$ cat src/rtl/controle_temporizador_pkg.sv
// Shared types and helpers for the mm:ss BCD countdown timer.
// Optional feature macro: AUTO_RELOAD_EN (see controle_temporizador.sv).
package controle_temporizador_pkg;

  localparam int DIGIT_W   = 4;
  localparam int UNITS_MOD = 10;
  localparam int TIME_W    = 4 * DIGIT_W;

  // Packing: {min_tens, min_units, sec_tens, sec_units}
  typedef logic [TIME_W-1:0] bcd_time_t;

  typedef enum logic [1:0] {
    IDLE  = 2'd0,
    RUN   = 2'd1,
    PAUSE = 2'd2,
    DONE  = 2'd3
  } state_e;

  function automatic logic [DIGIT_W-1:0] clampDigit(input logic [DIGIT_W-1:0] d,
                                                    input int modulus);
    if (int'(d) >= modulus) return DIGIT_W'(modulus - 1);
    return d;
  endfunction

  function automatic bcd_time_t clampPreset(input bcd_time_t p, input int tensMod);
    bcd_time_t r;
    r[3:0]   = clampDigit(p[3:0],   UNITS_MOD);
    r[7:4]   = clampDigit(p[7:4],   tensMod);
    r[11:8]  = clampDigit(p[11:8],  UNITS_MOD);
    r[15:12] = clampDigit(p[15:12], tensMod);
    return r;
  endfunction

endpackage

$ cat src/rtl/controle_temporizador_if.sv
// Control/data bundle of the countdown timer; master drives commands, slave is the timer.
interface controle_temporizador_if;
  import controle_temporizador_pkg::*;

  logic      tick;
  logic      load;
  logic      start;
  logic      pause;
  bcd_time_t preset;
  bcd_time_t vetor;
  logic      running;
  logic      done;
  logic      zero_pulse;

  modport master (
    output tick, load, start, pause, preset,
    input  vetor, running, done, zero_pulse
  );

  modport slave (
    input  tick, load, start, pause, preset,
    output vetor, running, done, zero_pulse
  );

endinterface

$ cat src/rtl/controle_temporizador_bcd_digit_down.sv
// One BCD down-counting digit with parallel load; borrow_o flags a decrement taken at zero.
module bcd_digit_down
  import controle_temporizador_pkg::*;
#(
  parameter int MODULUS = UNITS_MOD
)
(
  input  logic               clk_i,
  input  logic               rst_i,
  input  logic               load_i,
  input  logic [DIGIT_W-1:0] load_val_i,
  input  logic               dec_i,
  output logic [DIGIT_W-1:0] digit_o,
  output logic               borrow_o
);

  localparam logic [DIGIT_W-1:0] TOP = DIGIT_W'(MODULUS - 1);

  logic [DIGIT_W-1:0] digitQ;
  logic [DIGIT_W-1:0] digitD;

  always_comb begin
    digitD = digitQ;
    if (load_i) begin
      digitD = load_val_i;
    end else if (dec_i) begin
      digitD = (digitQ == '0) ? TOP : digitQ - 1'b1;
    end
  end

  always_ff @(posedge clk_i) begin
    if (rst_i) begin
      digitQ <= '0;
    end else begin
      digitQ <= digitD;
    end
  end

  assign digit_o  = digitQ;
  assign borrow_o = dec_i && !load_i && (digitQ == '0);

endmodule

$ cat src/rtl/controle_temporizador.sv
// mm:ss BCD countdown timer with IDLE/RUN/PAUSE/DONE control.
// Define AUTO_RELOAD_EN to restart from the last loaded preset when the count expires.
module controle_temporizador
  import controle_temporizador_pkg::*;
#(
  parameter int TENS_MOD = 6
)
(
  input logic                   clock_i,
  input logic                   reset_i,
  controle_temporizador_if.slave bus
);

  state_e    stateQ;
  state_e    stateD;
  logic      zeroPulseQ;
  logic      zeroPulseD;
  logic      decEn;
  logic      reloadNow;
  logic      loadDigits;
  bcd_time_t presetClamped;
  bcd_time_t loadVal;
  bcd_time_t count;
  logic      countIsZero;
  logic      countIsOne;
  logic      borrowSu;
  logic      borrowSt;
  logic      borrowMu;
  logic      borrowMt;

  assign presetClamped = clampPreset(bus.preset, TENS_MOD);
  assign countIsZero   = (count == '0);
  assign countIsOne    = (count == bcd_time_t'(1));
  assign loadDigits    = bus.load || reloadNow;

`ifdef AUTO_RELOAD_EN
  bcd_time_t reloadQ;

  always_ff @(posedge clock_i) begin
    if (reset_i) begin
      reloadQ <= '0;
    end else if (bus.load) begin
      reloadQ <= presetClamped;
    end
  end

  assign loadVal = bus.load ? presetClamped : reloadQ;
`else
  assign loadVal = presetClamped;
`endif

  // Seconds-units decrements on decEn; each higher digit steps on the borrow below it.
  bcd_digit_down #(.MODULUS(UNITS_MOD)) uSecUnits (
    .clk_i      (clock_i),
    .rst_i      (reset_i),
    .load_i     (loadDigits),
    .load_val_i (loadVal[3:0]),
    .dec_i      (decEn),
    .digit_o    (count[3:0]),
    .borrow_o   (borrowSu)
  );

  bcd_digit_down #(.MODULUS(TENS_MOD)) uSecTens (
    .clk_i      (clock_i),
    .rst_i      (reset_i),
    .load_i     (loadDigits),
    .load_val_i (loadVal[7:4]),
    .dec_i      (borrowSu),
    .digit_o    (count[7:4]),
    .borrow_o   (borrowSt)
  );

  bcd_digit_down #(.MODULUS(UNITS_MOD)) uMinUnits (
    .clk_i      (clock_i),
    .rst_i      (reset_i),
    .load_i     (loadDigits),
    .load_val_i (loadVal[11:8]),
    .dec_i      (borrowSt),
    .digit_o    (count[11:8]),
    .borrow_o   (borrowMu)
  );

  bcd_digit_down #(.MODULUS(TENS_MOD)) uMinTens (
    .clk_i      (clock_i),
    .rst_i      (reset_i),
    .load_i     (loadDigits),
    .load_val_i (loadVal[15:12]),
    .dec_i      (borrowMu),
    .digit_o    (count[15:12]),
    .borrow_o   (borrowMt)
  );

  // The FSM only decrements a nonzero count, so the top digit must never borrow.
  assert property (@(posedge clock_i) disable iff (reset_i) !borrowMt);

  always_comb begin
    stateD     = stateQ;
    decEn      = 1'b0;
    reloadNow  = 1'b0;
    zeroPulseD = 1'b0;
    if (bus.load) begin
      stateD = IDLE;
    end else begin
      unique case (stateQ)
        IDLE: begin
          if (bus.start) stateD = countIsZero ? DONE : RUN;
        end
        RUN: begin
          if (bus.pause) begin
            stateD = PAUSE;
          end else if (bus.tick && !countIsZero) begin
            if (countIsOne) begin
              zeroPulseD = 1'b1;
`ifdef AUTO_RELOAD_EN
              if (reloadQ != '0) begin
                reloadNow = 1'b1;
              end else begin
                decEn  = 1'b1;
                stateD = DONE;
              end
`else
              decEn  = 1'b1;
              stateD = DONE;
`endif
            end else begin
              decEn = 1'b1;
            end
          end
        end
        PAUSE: begin
          if (bus.start) stateD = RUN;
        end
        DONE: begin
          stateD = DONE;
        end
        default: stateD = IDLE;
      endcase
    end
  end

  always_ff @(posedge clock_i) begin
    if (reset_i) begin
      stateQ     <= IDLE;
      zeroPulseQ <= 1'b0;
    end else begin
      stateQ     <= stateD;
      zeroPulseQ <= zeroPulseD;
    end
  end

  assign bus.vetor      = count;
  assign bus.running    = (stateQ == RUN);
  assign bus.done       = (stateQ == DONE);
  assign bus.zero_pulse = zeroPulseQ;

endmodule

$ cat src/flat_wrapper.sv
// flat-port wrapper written by rule: the top's interface ports become plain ports
module controle_temporizador_flat import controle_temporizador_pkg::*;
#(
  parameter int TENS_MOD = 6
)
  (clock_i, reset_i, bus_tick, bus_load, bus_start, bus_pause, bus_preset, bus_vetor, bus_running, bus_done, bus_zero_pulse);
  controle_temporizador_if bus_i ();
  input logic clock_i;
  input logic reset_i;
  input wire logic [$bits(bus_i.tick)-1:0] bus_tick;
  input wire logic [$bits(bus_i.load)-1:0] bus_load;
  input wire logic [$bits(bus_i.start)-1:0] bus_start;
  input wire logic [$bits(bus_i.pause)-1:0] bus_pause;
  input wire logic [$bits(bus_i.preset)-1:0] bus_preset;
  output wire logic [$bits(bus_i.vetor)-1:0] bus_vetor;
  output wire logic [$bits(bus_i.running)-1:0] bus_running;
  output wire logic [$bits(bus_i.done)-1:0] bus_done;
  output wire logic [$bits(bus_i.zero_pulse)-1:0] bus_zero_pulse;
  assign bus_i.tick = bus_tick;
  assign bus_i.load = bus_load;
  assign bus_i.start = bus_start;
  assign bus_i.pause = bus_pause;
  assign bus_i.preset = bus_preset;
  assign bus_vetor = bus_i.vetor;
  assign bus_running = bus_i.running;
  assign bus_done = bus_i.done;
  assign bus_zero_pulse = bus_i.zero_pulse;
  controle_temporizador #(.TENS_MOD(TENS_MOD)) u_core (.clock_i(clock_i), .reset_i(reset_i), .bus(bus_i));
endmodule
$ cat config.mk
export PLATFORM = ihp-sg13g2
export DESIGN_NAME = controle_temporizador_flat
export DESIGN_NICKNAME = d
export VERILOG_FILES = /design/src/rtl/controle_temporizador_pkg.sv /design/src/rtl/controle_temporizador_if.sv /design/src/rtl/controle_temporizador_bcd_digit_down.sv /design/src/rtl/controle_temporizador.sv /design/src/flat_wrapper.sv
export SDC_FILE = /design/constraint.sdc
export NUM_CORES = 1
export LEC_CHECK = 0
export BUFFER_PORTS_ARGS = -buffer_cell sg13g2_buf_2
export CORE_MARGIN = 24
export CORE_UTILIZATION = 30
export DETAILED_ROUTE_END_ITERATION = 8
export GPL_ROUTABILITY_DRIVEN = 0
export PLACE_DENSITY = 0.53
export SYNTH_ARGS = -nofsm -noshare
export SYNTH_HDL_FRONTEND = slang
export SYNTH_SLANG_ARGS = --single-unit
export TNS_END_PERCENT = 5
$ cat constraint.sdc
create_clock -name clock_i -period 3.2 [get_ports clock_i]
set_input_delay 0.8 -clock clock_i [delete_from_list [all_inputs] [get_ports clock_i]]
set_output_delay 0.8 -clock clock_i [all_outputs]
set_load 0.1 [all_outputs]
==> results of run 1 <==
-- worst max path at each step --
stage	startpoint	endpoint	slack [ns]	cells past startpoint
floorplan	bus_tick	u_core.uMinTens.digit_o[1]$_SDFFE_PP0P_	1.51	6
global placement	bus_tick	u_core.uMinTens.digit_o[1]$_SDFFE_PP0P_	1.20	6
detailed placement	bus_tick	u_core.uMinUnits.digit_o[3]$_SDFFE_PP0P_	1.14	6
CTS	bus_tick	u_core.uMinUnits.digit_o[3]$_SDFFE_PP0P_	1.33	6
global route	bus_tick	u_core.uMinUnits.digit_o[3]$_SDFFE_PP0P_	1.23	6
finish	bus_tick	u_core.uMinTens.digit_o[1]$_SDFFE_PP0P_	1.35	6
-- synthesized netlist by cell type --
master         instances  area share, %
nor2_1                20            6.7
dfrbpq_1              19             43
nor3_1                11            4.6
inv_1                  9            2.3
a21oi_1                8            3.3
a221oi_1               8            5.3
o21ai_1                7            2.9
nand2_1                6            2.0
and2_1                 4            1.7
nand3_1                4            1.7
nor4_2                 4            4.0
or2_1                  4            1.7
a21o_1                 3            1.8
a22oi_1                3            1.5
mux2_1                 3            2.5
nand4_1                3            1.5
nor2b_2                3            1.8
nor4_1                 3            1.5
xnor2_1                3            2.0
and3_1                 2            1.2
nor2b_1                2           0.83
buf_1                  1           0.33
buf_4                  1           0.67
buf_8                  1            1.1
dlygate4sd2_1          1           0.67
inv_2                  1           0.33
nand2b_1               1           0.42
nand3b_1               1           0.58
or4_1                  1           0.67
or4_2                  1           0.75
tiehi                  1           0.33
xor2_1                 1           0.67
-- cells by family (layout without fill, tap and decap cells) --
| kind of cell | after synthesis | in the layout | synth area share (%) |
|---|---|---|---|
| AO/OA/AOI/OAI | 29 | 29 | 14.85 |
| other | 1 | 19 | 0.3339 |
| XOR/XNOR | 4 | 4 | 2.671 |
| buffers and inverters | 14 | 61 | 5.343 |
| flip-flops | 19 | 19 | 42.82 |
| AND/OR/NAND/NOR | 70 | 70 | 31.47 |
| multiplexers | 3 | 3 | 2.504 |
-- per-stage QoR --
stage               util, %  instances  hold slack (ns)
CTS                   40.36        205           0.3047
finish                40.36        205           0.2996
global placement      39.20        199           0.2898
detailed placement    39.20        199           0.2912
global route          40.36        205           0.3374
floorplan                 -        158           0.3058
-- power by group through the flow --
stage / clock, W / sequential (W) / combinational (W)
2_1_floorplan: 0 / 0.000380 / 0.0000413
3_3_place_gp: 0 / 0.000347 / 0.000101
3_5_place_dp: 0 / 0.000348 / 0.000102
4_1_cts: 0.000121 / 0.000344 / 0.000102
5_1_grt: 0.000133 / 0.000345 / 0.000110
6_report: 0.000115 / 0.000344 / 0.000102
-- layer usage --
metal	up-vias	routed length (µm)	GRT usage, %
Metal5	-	7	0
Metal4	2	22	0
Metal3	14	2296	6.663
Metal2	500	2659	9.722
Metal1	630	-	-
-- layout by cell type (no fill, tap or decap), drive strengths merged, types with 3 or more instances in the layout --
master,instances
nor4,7
a221oi,8
nand3,4
xnor2,3
inv,11
tiehi,19
nand2,6
a21o,3
nor2b,5
and2,4
or2,4
o21ai,7
a22oi,3
nand4,3
buf,50
nor3,11
dfrbpq,19
nor2,20
a21oi,8
mux2,3
-- flip-flops by register name (all words and copies together) (netlist names) --
register	flops
u_core.uSecUnits.digit_o	4
u_core.uMinUnits.digit_o	4
u_core.uSecTens.digit_o	4
u_core.bus.zero_pulse	1
u_core.uMinTens.digit_o	4
u_core.stateQ	2
-- layout make-up --
| class | count | area (µm²) | share of cell area, % |
|---|---|---|---|
| clock buffer | 5 | 72.58 | 2.667 |
| clock inverter | 1 | 5.443 | 0.2000 |
| inverter | 10 | 56.25 | 2.067 |
| multi-input combinational | 106 | 1119 | 41.13 |
| sequential | 19 | 930.8 | 34.20 |
| tie | 19 | 137.9 | 5.067 |
| timing repair buffer | 45 | 399.2 | 14.67 |
-- worst max-delay path: stages --
cell	delay, ns
buf_2	0.06
nor2b_2	0.15
nand4_1	0.40
o21ai_1	0.23
mux2_1	0.20
nor2b_2	0.08
==> results.cfg, run 1 <==
[setup_path]
r2r_cells = 5
crit_arrival_ns = 1.93
start_kind = input port
crit_fanout = 8
regToRegEndpoint = u_core.uMinTens.digit_o[1]$_SDFFE_PP0P_
cp.required_ns = 3.27
critPathKind = input port to flop
worstSetupEndpointType = flop
rrSetupSlack_ns = 1.65
r2r_start = u_core.uSecTens.digit_o[0]$_SDFFE_PP0P_

[detailed_routing]
routed_wirelength_um = 4985
wire_per_inst_um = 24.32
route.detailed.drc = 0
firstDrtPassIters = 4
routed_via_density = 5.590
vias = 1146
antenna_left = 0
drt-initial-drc-count = 37

[grt]
track_usage_pct = 4.013
grt_pass1_wl_um = 7833
grt_max_degree = 9
antenna_found_initial = 0
overflow = 0
grt_pass1_vias = 1231

[timing]
skew_ns = 0.006089
finalWorstSetupSlack_ns = 1.346
fmax_mhz = 539.3
drv_slew = 0
relSlewSlack_pct = 82.99
tightest_slew_ns = 0.4266
drv_fanout = 0
fin_crit_ns = 1.854
rsz0062_at_grt = false
setup-violations-final = 0
fin_crit_sh_pct = 57.94
finalHoldViolations = 0
tns_ns = 0

[floorplanning]
die-area_um2 = 17720
rows = 21
start_util_pct = 32.23
core_um2 = 6744
nWellTaps = 0
ioPinCount = 41
fp.dieW_um = 133.1
die_h_um = 133.1

[power]
power.density_nw_per_um2 = 205.9
leakage_nw = 254.5
p_clk_share_pct = 20.5
fin_total_pwr_w = 0.0005605
power.share.combinational_pct = 18.1
peakVddDrop_mv = 0.9215
internal_power_w = 0.0004233
swShare_pct = 24.44
p_sw_w = 0.0001370
seqPwrFrac_pct = 61.3

[synth]
synth_cells = 140
ys_warn_count = 1
ys_ff_latch = 19
seq_area_frac_synth_pct = 42.82
yosys.cell_types.count = 32
syn_area_um2 = 2174
synth_area_per_cell_um2 = 15.53

[clock_network]
clk_pin_slew_ns = 0.04
cts.htree.levels = 2
cts_made_buffers = 5
clock_latency_ns = 0.19
post-cts-setup-buffer-count = 0
cts-hold-fix-buffers = 0
cts-resized-gates = 0
cts_tree = done
cts.path.max_buffers = 2
root_buffer = buf_4
numClockSinks = 19

[place]
place_ws_ns = 1.139
portBuffers = 40
hpwl_um = 4083
place_area_um2 = 2644

[cells_and_area]
syn2layout_area_growth_pct = 25.21
drive_above_1_share_pct = 26.34
nNetsFinal = 228
insertedDiodeCount = 0
fillers = 467
final_cell_area_um2 = 2722

[status]
outcome = completed

[worst_hold_path]
holdPathStages = 2
hp-start = u_core.uSecTens.digit_o[3]$_SDFFE_PP0P_
hp-class = flop to flop
worst_hold_path.endpoint = u_core.uSecTens.digit_o[3]$_SDFFE_PP0P_

[flow_run]
cap_violations = 0
Power figures use the tool's default switching activity.
==> run 2: changes to the inputs <==
--- a/config.mk
+++ b/config.mk
@@ -5,12 +5,13 @@
 export SDC_FILE = /design/constraint.sdc
 export NUM_CORES = 1
 export LEC_CHECK = 0
+export ABC_AREA = 1
 export BUFFER_PORTS_ARGS = -buffer_cell sg13g2_buf_2
 export CORE_MARGIN = 24
 export CORE_UTILIZATION = 30
 export DETAILED_ROUTE_END_ITERATION = 8
 export GPL_ROUTABILITY_DRIVEN = 0
-export PLACE_DENSITY = 0.53
+export PLACE_DENSITY = 0.52
 export SYNTH_ARGS = -nofsm -noshare
 export SYNTH_HDL_FRONTEND = slang
 export SYNTH_SLANG_ARGS = --single-unit
==> constraint.sdc (replaced) <==
create_clock -name clock_i -period 1.8 [get_ports clock_i]
set_input_delay 0.45 -clock clock_i [delete_from_list [all_inputs] [get_ports clock_i]]
set_output_delay 0.45 -clock clock_i [all_outputs]
set_load 0.1 [all_outputs]
==> run 2 against run 1 <==
Sequential power is 86% higher. First-iteration DRC count increased by 68%. Largest cell class unchanged. Utilization fell by 0.85 points. Clock-buffer cell count stayed put. Register-to-register slack worse by 1.1 ns. Power grew 110%.
==> results.cfg, run 2 <==
[detailed_routing]
routed_wirelength_um = 4934
route.detailed.drc = 0
metal4_length_um = 27
wl_metal2_um = 2748
vias = 1227
antenna_left = 0
wl_metal3_um = 2158
wire_per_inst_um = 20.64
routed_via_density = 5.134
topRoutingLayerUsed = Metal4
drt-initial-drc-count = 62
firstDrtPassIters = 4

[cells_and_area]
most-common-layout-cells = 40 x buf_2, 24 x nand2_1, 21 x nor2_1
layout_commonest_cell = buf_2
nNetsFinal = 262
fillers = 499
multi_input_comb_area_um2 = 1156
fin_cells = 239
drive_above_1_share_pct = 25.94
insertedDiodeCount = 0
syn2layout_area_growth_pct = 25.04
regArea_um2 = 930.8

[floorplanning]
start_util_pct = 31.59
nWellTaps = 0
ioPinCount = 41
die_h_um = 135.2
die-area_um2 = 18290
rows = 22
fp.dieW_um = 135.2
core_um2 = 7225

[setup_path]
path_buf_inv = 1
crit_arrival_ns = 1.34
worstPathCellList = nor2_2 > nand3_1 > nor2_2 > nand2_2 > nand3_1 > buf_1 > a21oi_2 > nand2_1 > nand2_1 > a21oi_1
worstSetupEndpointType = flop
crit_fanout = 6
critPathKind = flop to flop
crit_path_max_incr_delay_ns = 0.22
crit_family = simple AND/OR/NAND/NOR gates
cp.required_ns = 1.86
worst_path_max_delay_cell = dfrbpq_1
start_kind = flop

[synth]
syn_area_um2 = 2283
synth_top_cell_by_area = dfrbpq_1
synth-compound-area-share_pct = 14.30
synth_cells = 173
ys_ff_latch = 19
synth_area_per_cell_um2 = 13.19
synthSimpleGateAreaFrac_pct = 34.42
synth.most_common_cell = nand2_1
synthFlopType = dfrbpq_1
synth-xor-area-share_pct = 1.908
ys_warn_count = 1
synth_comb_area_leader = simple AND/OR/NAND/NOR gates
synth.area.top_cells = dfrbpq_1 41%, nand2_1 7.6%, nor2_1 6.7%
synth_top_area_share_pct = 40.78
yosys.cell_types.count = 30
synthMuxAreaShare_pct = 0
yosys-top-cells-count = 24 x nand2_1, 21 x nor2_1, 19 x dfrbpq_1
seq_area_frac_synth_pct = 40.78

[clock_network]
cts-resized-gates = 0
cts-hold-fix-buffers = 0
cts_made_buffers = 5
clock_latency_ns = 0.19
numClockSinks = 19
clk_pin_slew_ns = 0.04
cts_tree = done
cts.htree.levels = 2
post-cts-setup-buffer-count = 0
root_buffer = buf_4
cts.path.max_buffers = 2

[timing]
fmax_mhz = 784.5
rsz0062_at_grt = false
relSlewSlack_pct = 88.09
fin_crit_sh_pct = 70.82
tns_ns = 0
fin_crit_ns = 1.275
finalHoldViolations = 0
finalWorstSetupSlack_ns = 0.5252
drv_slew = 0
tightest_slew_ns = 0.2987
setup-violations-final = 0
drv_fanout = 0
skew_ns = 0.002640

[grt]
overflow = 0
antenna_found_initial = 0
track_usage_pct = 3.857
grt_pass1_vias = 1308
grt_pass1_wl_um = 7732
grt_max_degree = 9

[power]
peakVddDrop_mv = 4.828
power.density_nw_per_um2 = 407.8
leakage_nw = 278.4

[place]
hpwl_um = 4186
place_ws_ns = 0.3439
dp.cells = 233
portBuffers = 40

[flow_run]
cap_violations = 0

[status]
outcome = completed

[worst_hold_path]
hp-class = flop to flop
==> run 2: cell count changes in the layout (fill, tap and decap cells not counted), moves of 3 or more <==
cell and change:
mux2_1 -3, nor2b_1 +5, inv_1 +9, nand2_2 +4, a221oi_1 -6, nor4_2 -4, nor2_2 +5, a21oi_1 +5
nand3_1 +7, or2_1 -4, o21ai_1 +5, nor3_1 -4, nand2_1 +18, and2_1 -3
==> run 2: worst paths after layout <==
path	startpoint	to	slack (ns)	depth (start not counted)
max	u_core.uMinUnits.digit_o[0]$_SDFFE_PP0P_	u_core.uMinUnits.digit_o[1]$_SDFFE_PP0P_	0.53	10
min	u_core.uSecTens.digit_o[3]$_SDFFE_PP0P_	u_core.uSecTens.digit_o[3]$_SDFFE_PP0P_	0.30	2
max reg2reg	u_core.uMinUnits.digit_o[0]$_SDFFE_PP0P_	u_core.uMinUnits.digit_o[1]$_SDFFE_PP0P_	0.53	10
min reg2reg	u_core.uSecTens.digit_o[3]$_SDFFE_PP0P_	u_core.uSecTens.digit_o[3]$_SDFFE_PP0P_	0.30	2
==> run 2: cell families after synthesis <==
kind of cell,Yosys count
AOI/OAI and AO/OA,33
xor gates and xnor gates,3
buffers and inverters,26
DFF,19
other,1
and+or+nand+nor,91
==> run 2: final cells by class <==
cell class / instances / share of cell area [%]
Multi-Input combinational cell: 127 / 40.50
Tie cell: 19 / 4.832
Timing Repair Buffer: 45 / 13.99
Clock buffer: 5 / 2.543
Sequential cell: 19 / 32.61
Inverter: 23 / 5.340
Clock inverter: 1 / 0.1907
==> run 2: worst min-delay path: stages, from the launching register on <==
cell      delay, ns
dfrbpq_1       0.18
inv_1          0.04
nor3_1         0.04
==> run 2: stage by stage <==
stage	power [W]	cell area (µm²)	hold WS [ns]	util, %
after floorplan	0.0009005	2413	0.3093	-
after global placement	0.0009780	2776	0.2946	38.42
after detailed placement	0.0009757	2776	0.2920	38.42
after CTS	0.001177	2854	0.3063	39.50
after global routing	0.001224	2854	0.3264	39.50
final	0.001164	2854	0.2951	39.50
==> run 2: power by group <==
| part | switching (W) | internal, W |
|---|---|---|
| clock | 0.0000937 | 0.000104 |
| sequential | 0.0000254 | 0.000614 |
| combinational | 0.000231 | 0.0000958 |
| total | 0.000350 | 0.000814 |
==> run 2: routing by layer <==
metal | vias to the layer above | global-route usage (%)
Metal1 | 702 | -
Metal2 | 518 | 9.405
Metal3 | 7 | 6.363
Metal4 | 0 | 0
Metal5 | - | 0
==> run 3: changes to the inputs <==
==> constraint.sdc (replaced) <==
create_clock -name clock_i -period 1.2 [get_ports clock_i]
set_input_delay 0.3 -clock clock_i [delete_from_list [all_inputs] [get_ports clock_i]]
set_output_delay 0.3 -clock clock_i [all_outputs]
set_load 0.1 [all_outputs]
==> run 3 against run 2 <==
Non-clock buffer count rose by 15. Largest cell class unchanged. Critical path type unchanged. Global-route usage is 0.30 points higher. Fmax is 12% higher. Power increased by 57%. Utilization grew 2.6 points. Routed wire length increased by 6.4%. Die area is the same. Register-to-register slack got worse by 0.46 ns.
==> results.cfg, run 3 (same netlist as run 2, synthesis figures left out) <==
[cells_and_area]
insertedDiodeCount = 0
most-common-layout-cells = 42 x buf_2, 22 x nand2_1, 20 x nor2_1, 19 x tiehi, 18 x inv_1
drive_above_1_share_pct = 34.51
regArea_um2 = 959.8
syn2layout_area_growth_pct = 33.31
fin_cells = 255
multi_input_comb_area_um2 = 1179
nNetsFinal = 277
fillers = 471
layout_commonest_cell = buf_2

[flow_run]
cap_violations = 0

[timing]
setup-violations-final = 0
finalWorstSetupSlack_ns = 0.06443
drv_slew = 0
drv_fanout = 0
skew_ns = 0.005114
fin_crit_sh_pct = 94.63
fmax_mhz = 880.6
tightest_slew_ns = 0.2191
finalHoldViolations = 0
fin_hold_ws_ns = 0.2794
rsz0062_at_grt = true
relSlewSlack_pct = 91.26
fin_crit_ns = 1.136

[power]
leakage_nw = 273.3
p_clk_share_pct = 17.6
swShare_pct = 30.49
p_sw_w = 0.0005562
power.share.combinational_pct = 29.4
power.density_nw_per_um2 = 599.6
internal_power_w = 0.001268
seqPwrFrac_pct = 53.0
peakVddDrop_mv = 4.489

[worst_hold_path]
hp-start = reset_i
hp-class = input port to flop

[clock_network]
root_buffer = buf_4
cts-resized-gates = 0
cts_tree = done
numClockSinks = 19
clock_latency_ns = 0.19
cts.path.max_buffers = 2
cts.htree.levels = 2
post-cts-setup-buffer-count = 0
cts_made_buffers = 5
clk_pin_slew_ns = 0.04
cts-hold-fix-buffers = 0

[detailed_routing]
route.detailed.drc = 0
firstDrtPassIters = 4
drt-initial-drc-count = 56
routed_via_density = 4.902
vias = 1250
routed_wirelength_um = 5251
antenna_left = 0
wire_per_inst_um = 20.59

[grt]
antenna_found_initial = 0
grt_pass1_vias = 1398
grt_pass1_wl_um = 8244
overflow = 0
track_usage_pct = 4.152
grt_max_degree = 9

[floorplanning]
nWellTaps = 0
rows = 22
die-area_um2 = 18290
fp.dieW_um = 135.2
ioPinCount = 41
start_util_pct = 31.59
die_h_um = 135.2
core_um2 = 7225

[setup_path]
cp.required_ns = 1.27
crit_family = simple AND/OR/NAND/NOR gates
start_kind = flop
worstPathCellList = nor2_2 > nand3_1 > nor2_2 > nand2_2 > nand3_1 > nand2_2 > nand2_2 > nor2b_2 > nand2_1 > nand2_1 > a21oi_1
worstSetupEndpointType = flop
crit_arrival_ns = 1.20
crit_path_max_incr_delay_ns = 0.20
path_buf_inv = 0
worst_path_most_repeated_cell = nand2_2
r2r_start = u_core.uMinTens.digit_o[0]$_SDFFE_PP0P_
worst_path_max_delay_cell = dfrbpq_2
critPathKind = flop to flop
cp-startpoint = u_core.uMinTens.digit_o[0]$_SDFFE_PP0P_
crit_fanout = 7

[place]
place_ws_ns = -0.03841
dp.cells = 248
portBuffers = 40
hpwl_um = 4427

[status]
outcome = completed
[run 3: power by group through the flow]
| stage | Sequential [W] | Clock, W | Combinational [W] |
|---|---|---|---|
| 2_1_floorplan | 0.00114 | 0 | 0.000222 |
| 3_3_place_gp | 0.000977 | 0 | 0.000533 |
| 3_5_place_dp | 0.000977 | 0 | 0.000530 |
| 4_1_cts | 0.000967 | 0.000334 | 0.000532 |
| 5_1_grt | 0.000973 | 0.000357 | 0.000588 |
| 6_report | 0.000968 | 0.000320 | 0.000537 |
[run 3: area by class of cell]
cell class | instances | area share (%)
Timing Repair Buffer | 60 | 17.29
Multi-Input combinational cell | 127 | 38.76
Clock inverter | 1 | 0.1789
Inverter | 23 | 5.069
Sequential cell | 19 | 31.54
Tie cell | 19 | 4.532
Clock buffer | 6 | 2.624
[run 3: worst paths after layout]
kind	end	slack (ns)	cells after the start
max reg2reg	u_core.uMinUnits.digit_o[2]$_SDFFE_PP0P_	0.06	11
min reg2reg	u_core.uMinTens.digit_o[3]$_SDFFE_PP0P_	0.29	2
max	u_core.uMinUnits.digit_o[2]$_SDFFE_PP0P_	0.06	11
min	u_core.uSecUnits.digit_o[2]$_SDFFE_PP0P_	0.28	2
[run 3: worst reg2reg max path, delay by kind of cell (launching register included)]
kind               cells  stage delay, ns
AOI/OAI and AO/OA      1            0.06
and+or+nand+nor       10            0.76
DFF                    1            0.20
[run 3: per-layer routing]
metal / up-vias / GRT usage, % / wire length (µm)
Metal4: 0 / 0 / 30
Metal2: 511 / 9.711 / 2941
Metal1: 731 / - / -
Metal5: - / 0 / 0
Metal3: 8 / 7.171 / 2279
[run 3: through the flow]
stage          total power (W)  TNS (ns)  utilization [%]  cell area, µm²
3_3_place_gp          0.001510  -0.04483            40.48            2925
2_1_floorplan         0.001362   -0.8401                -            2442
6_report              0.001824         0            42.11            3043
5_1_grt               0.001918   -0.7469            42.11            3043
4_1_cts               0.001833         0            41.66            3010
3_5_place_dp          0.001507   -0.1788            40.48            2925
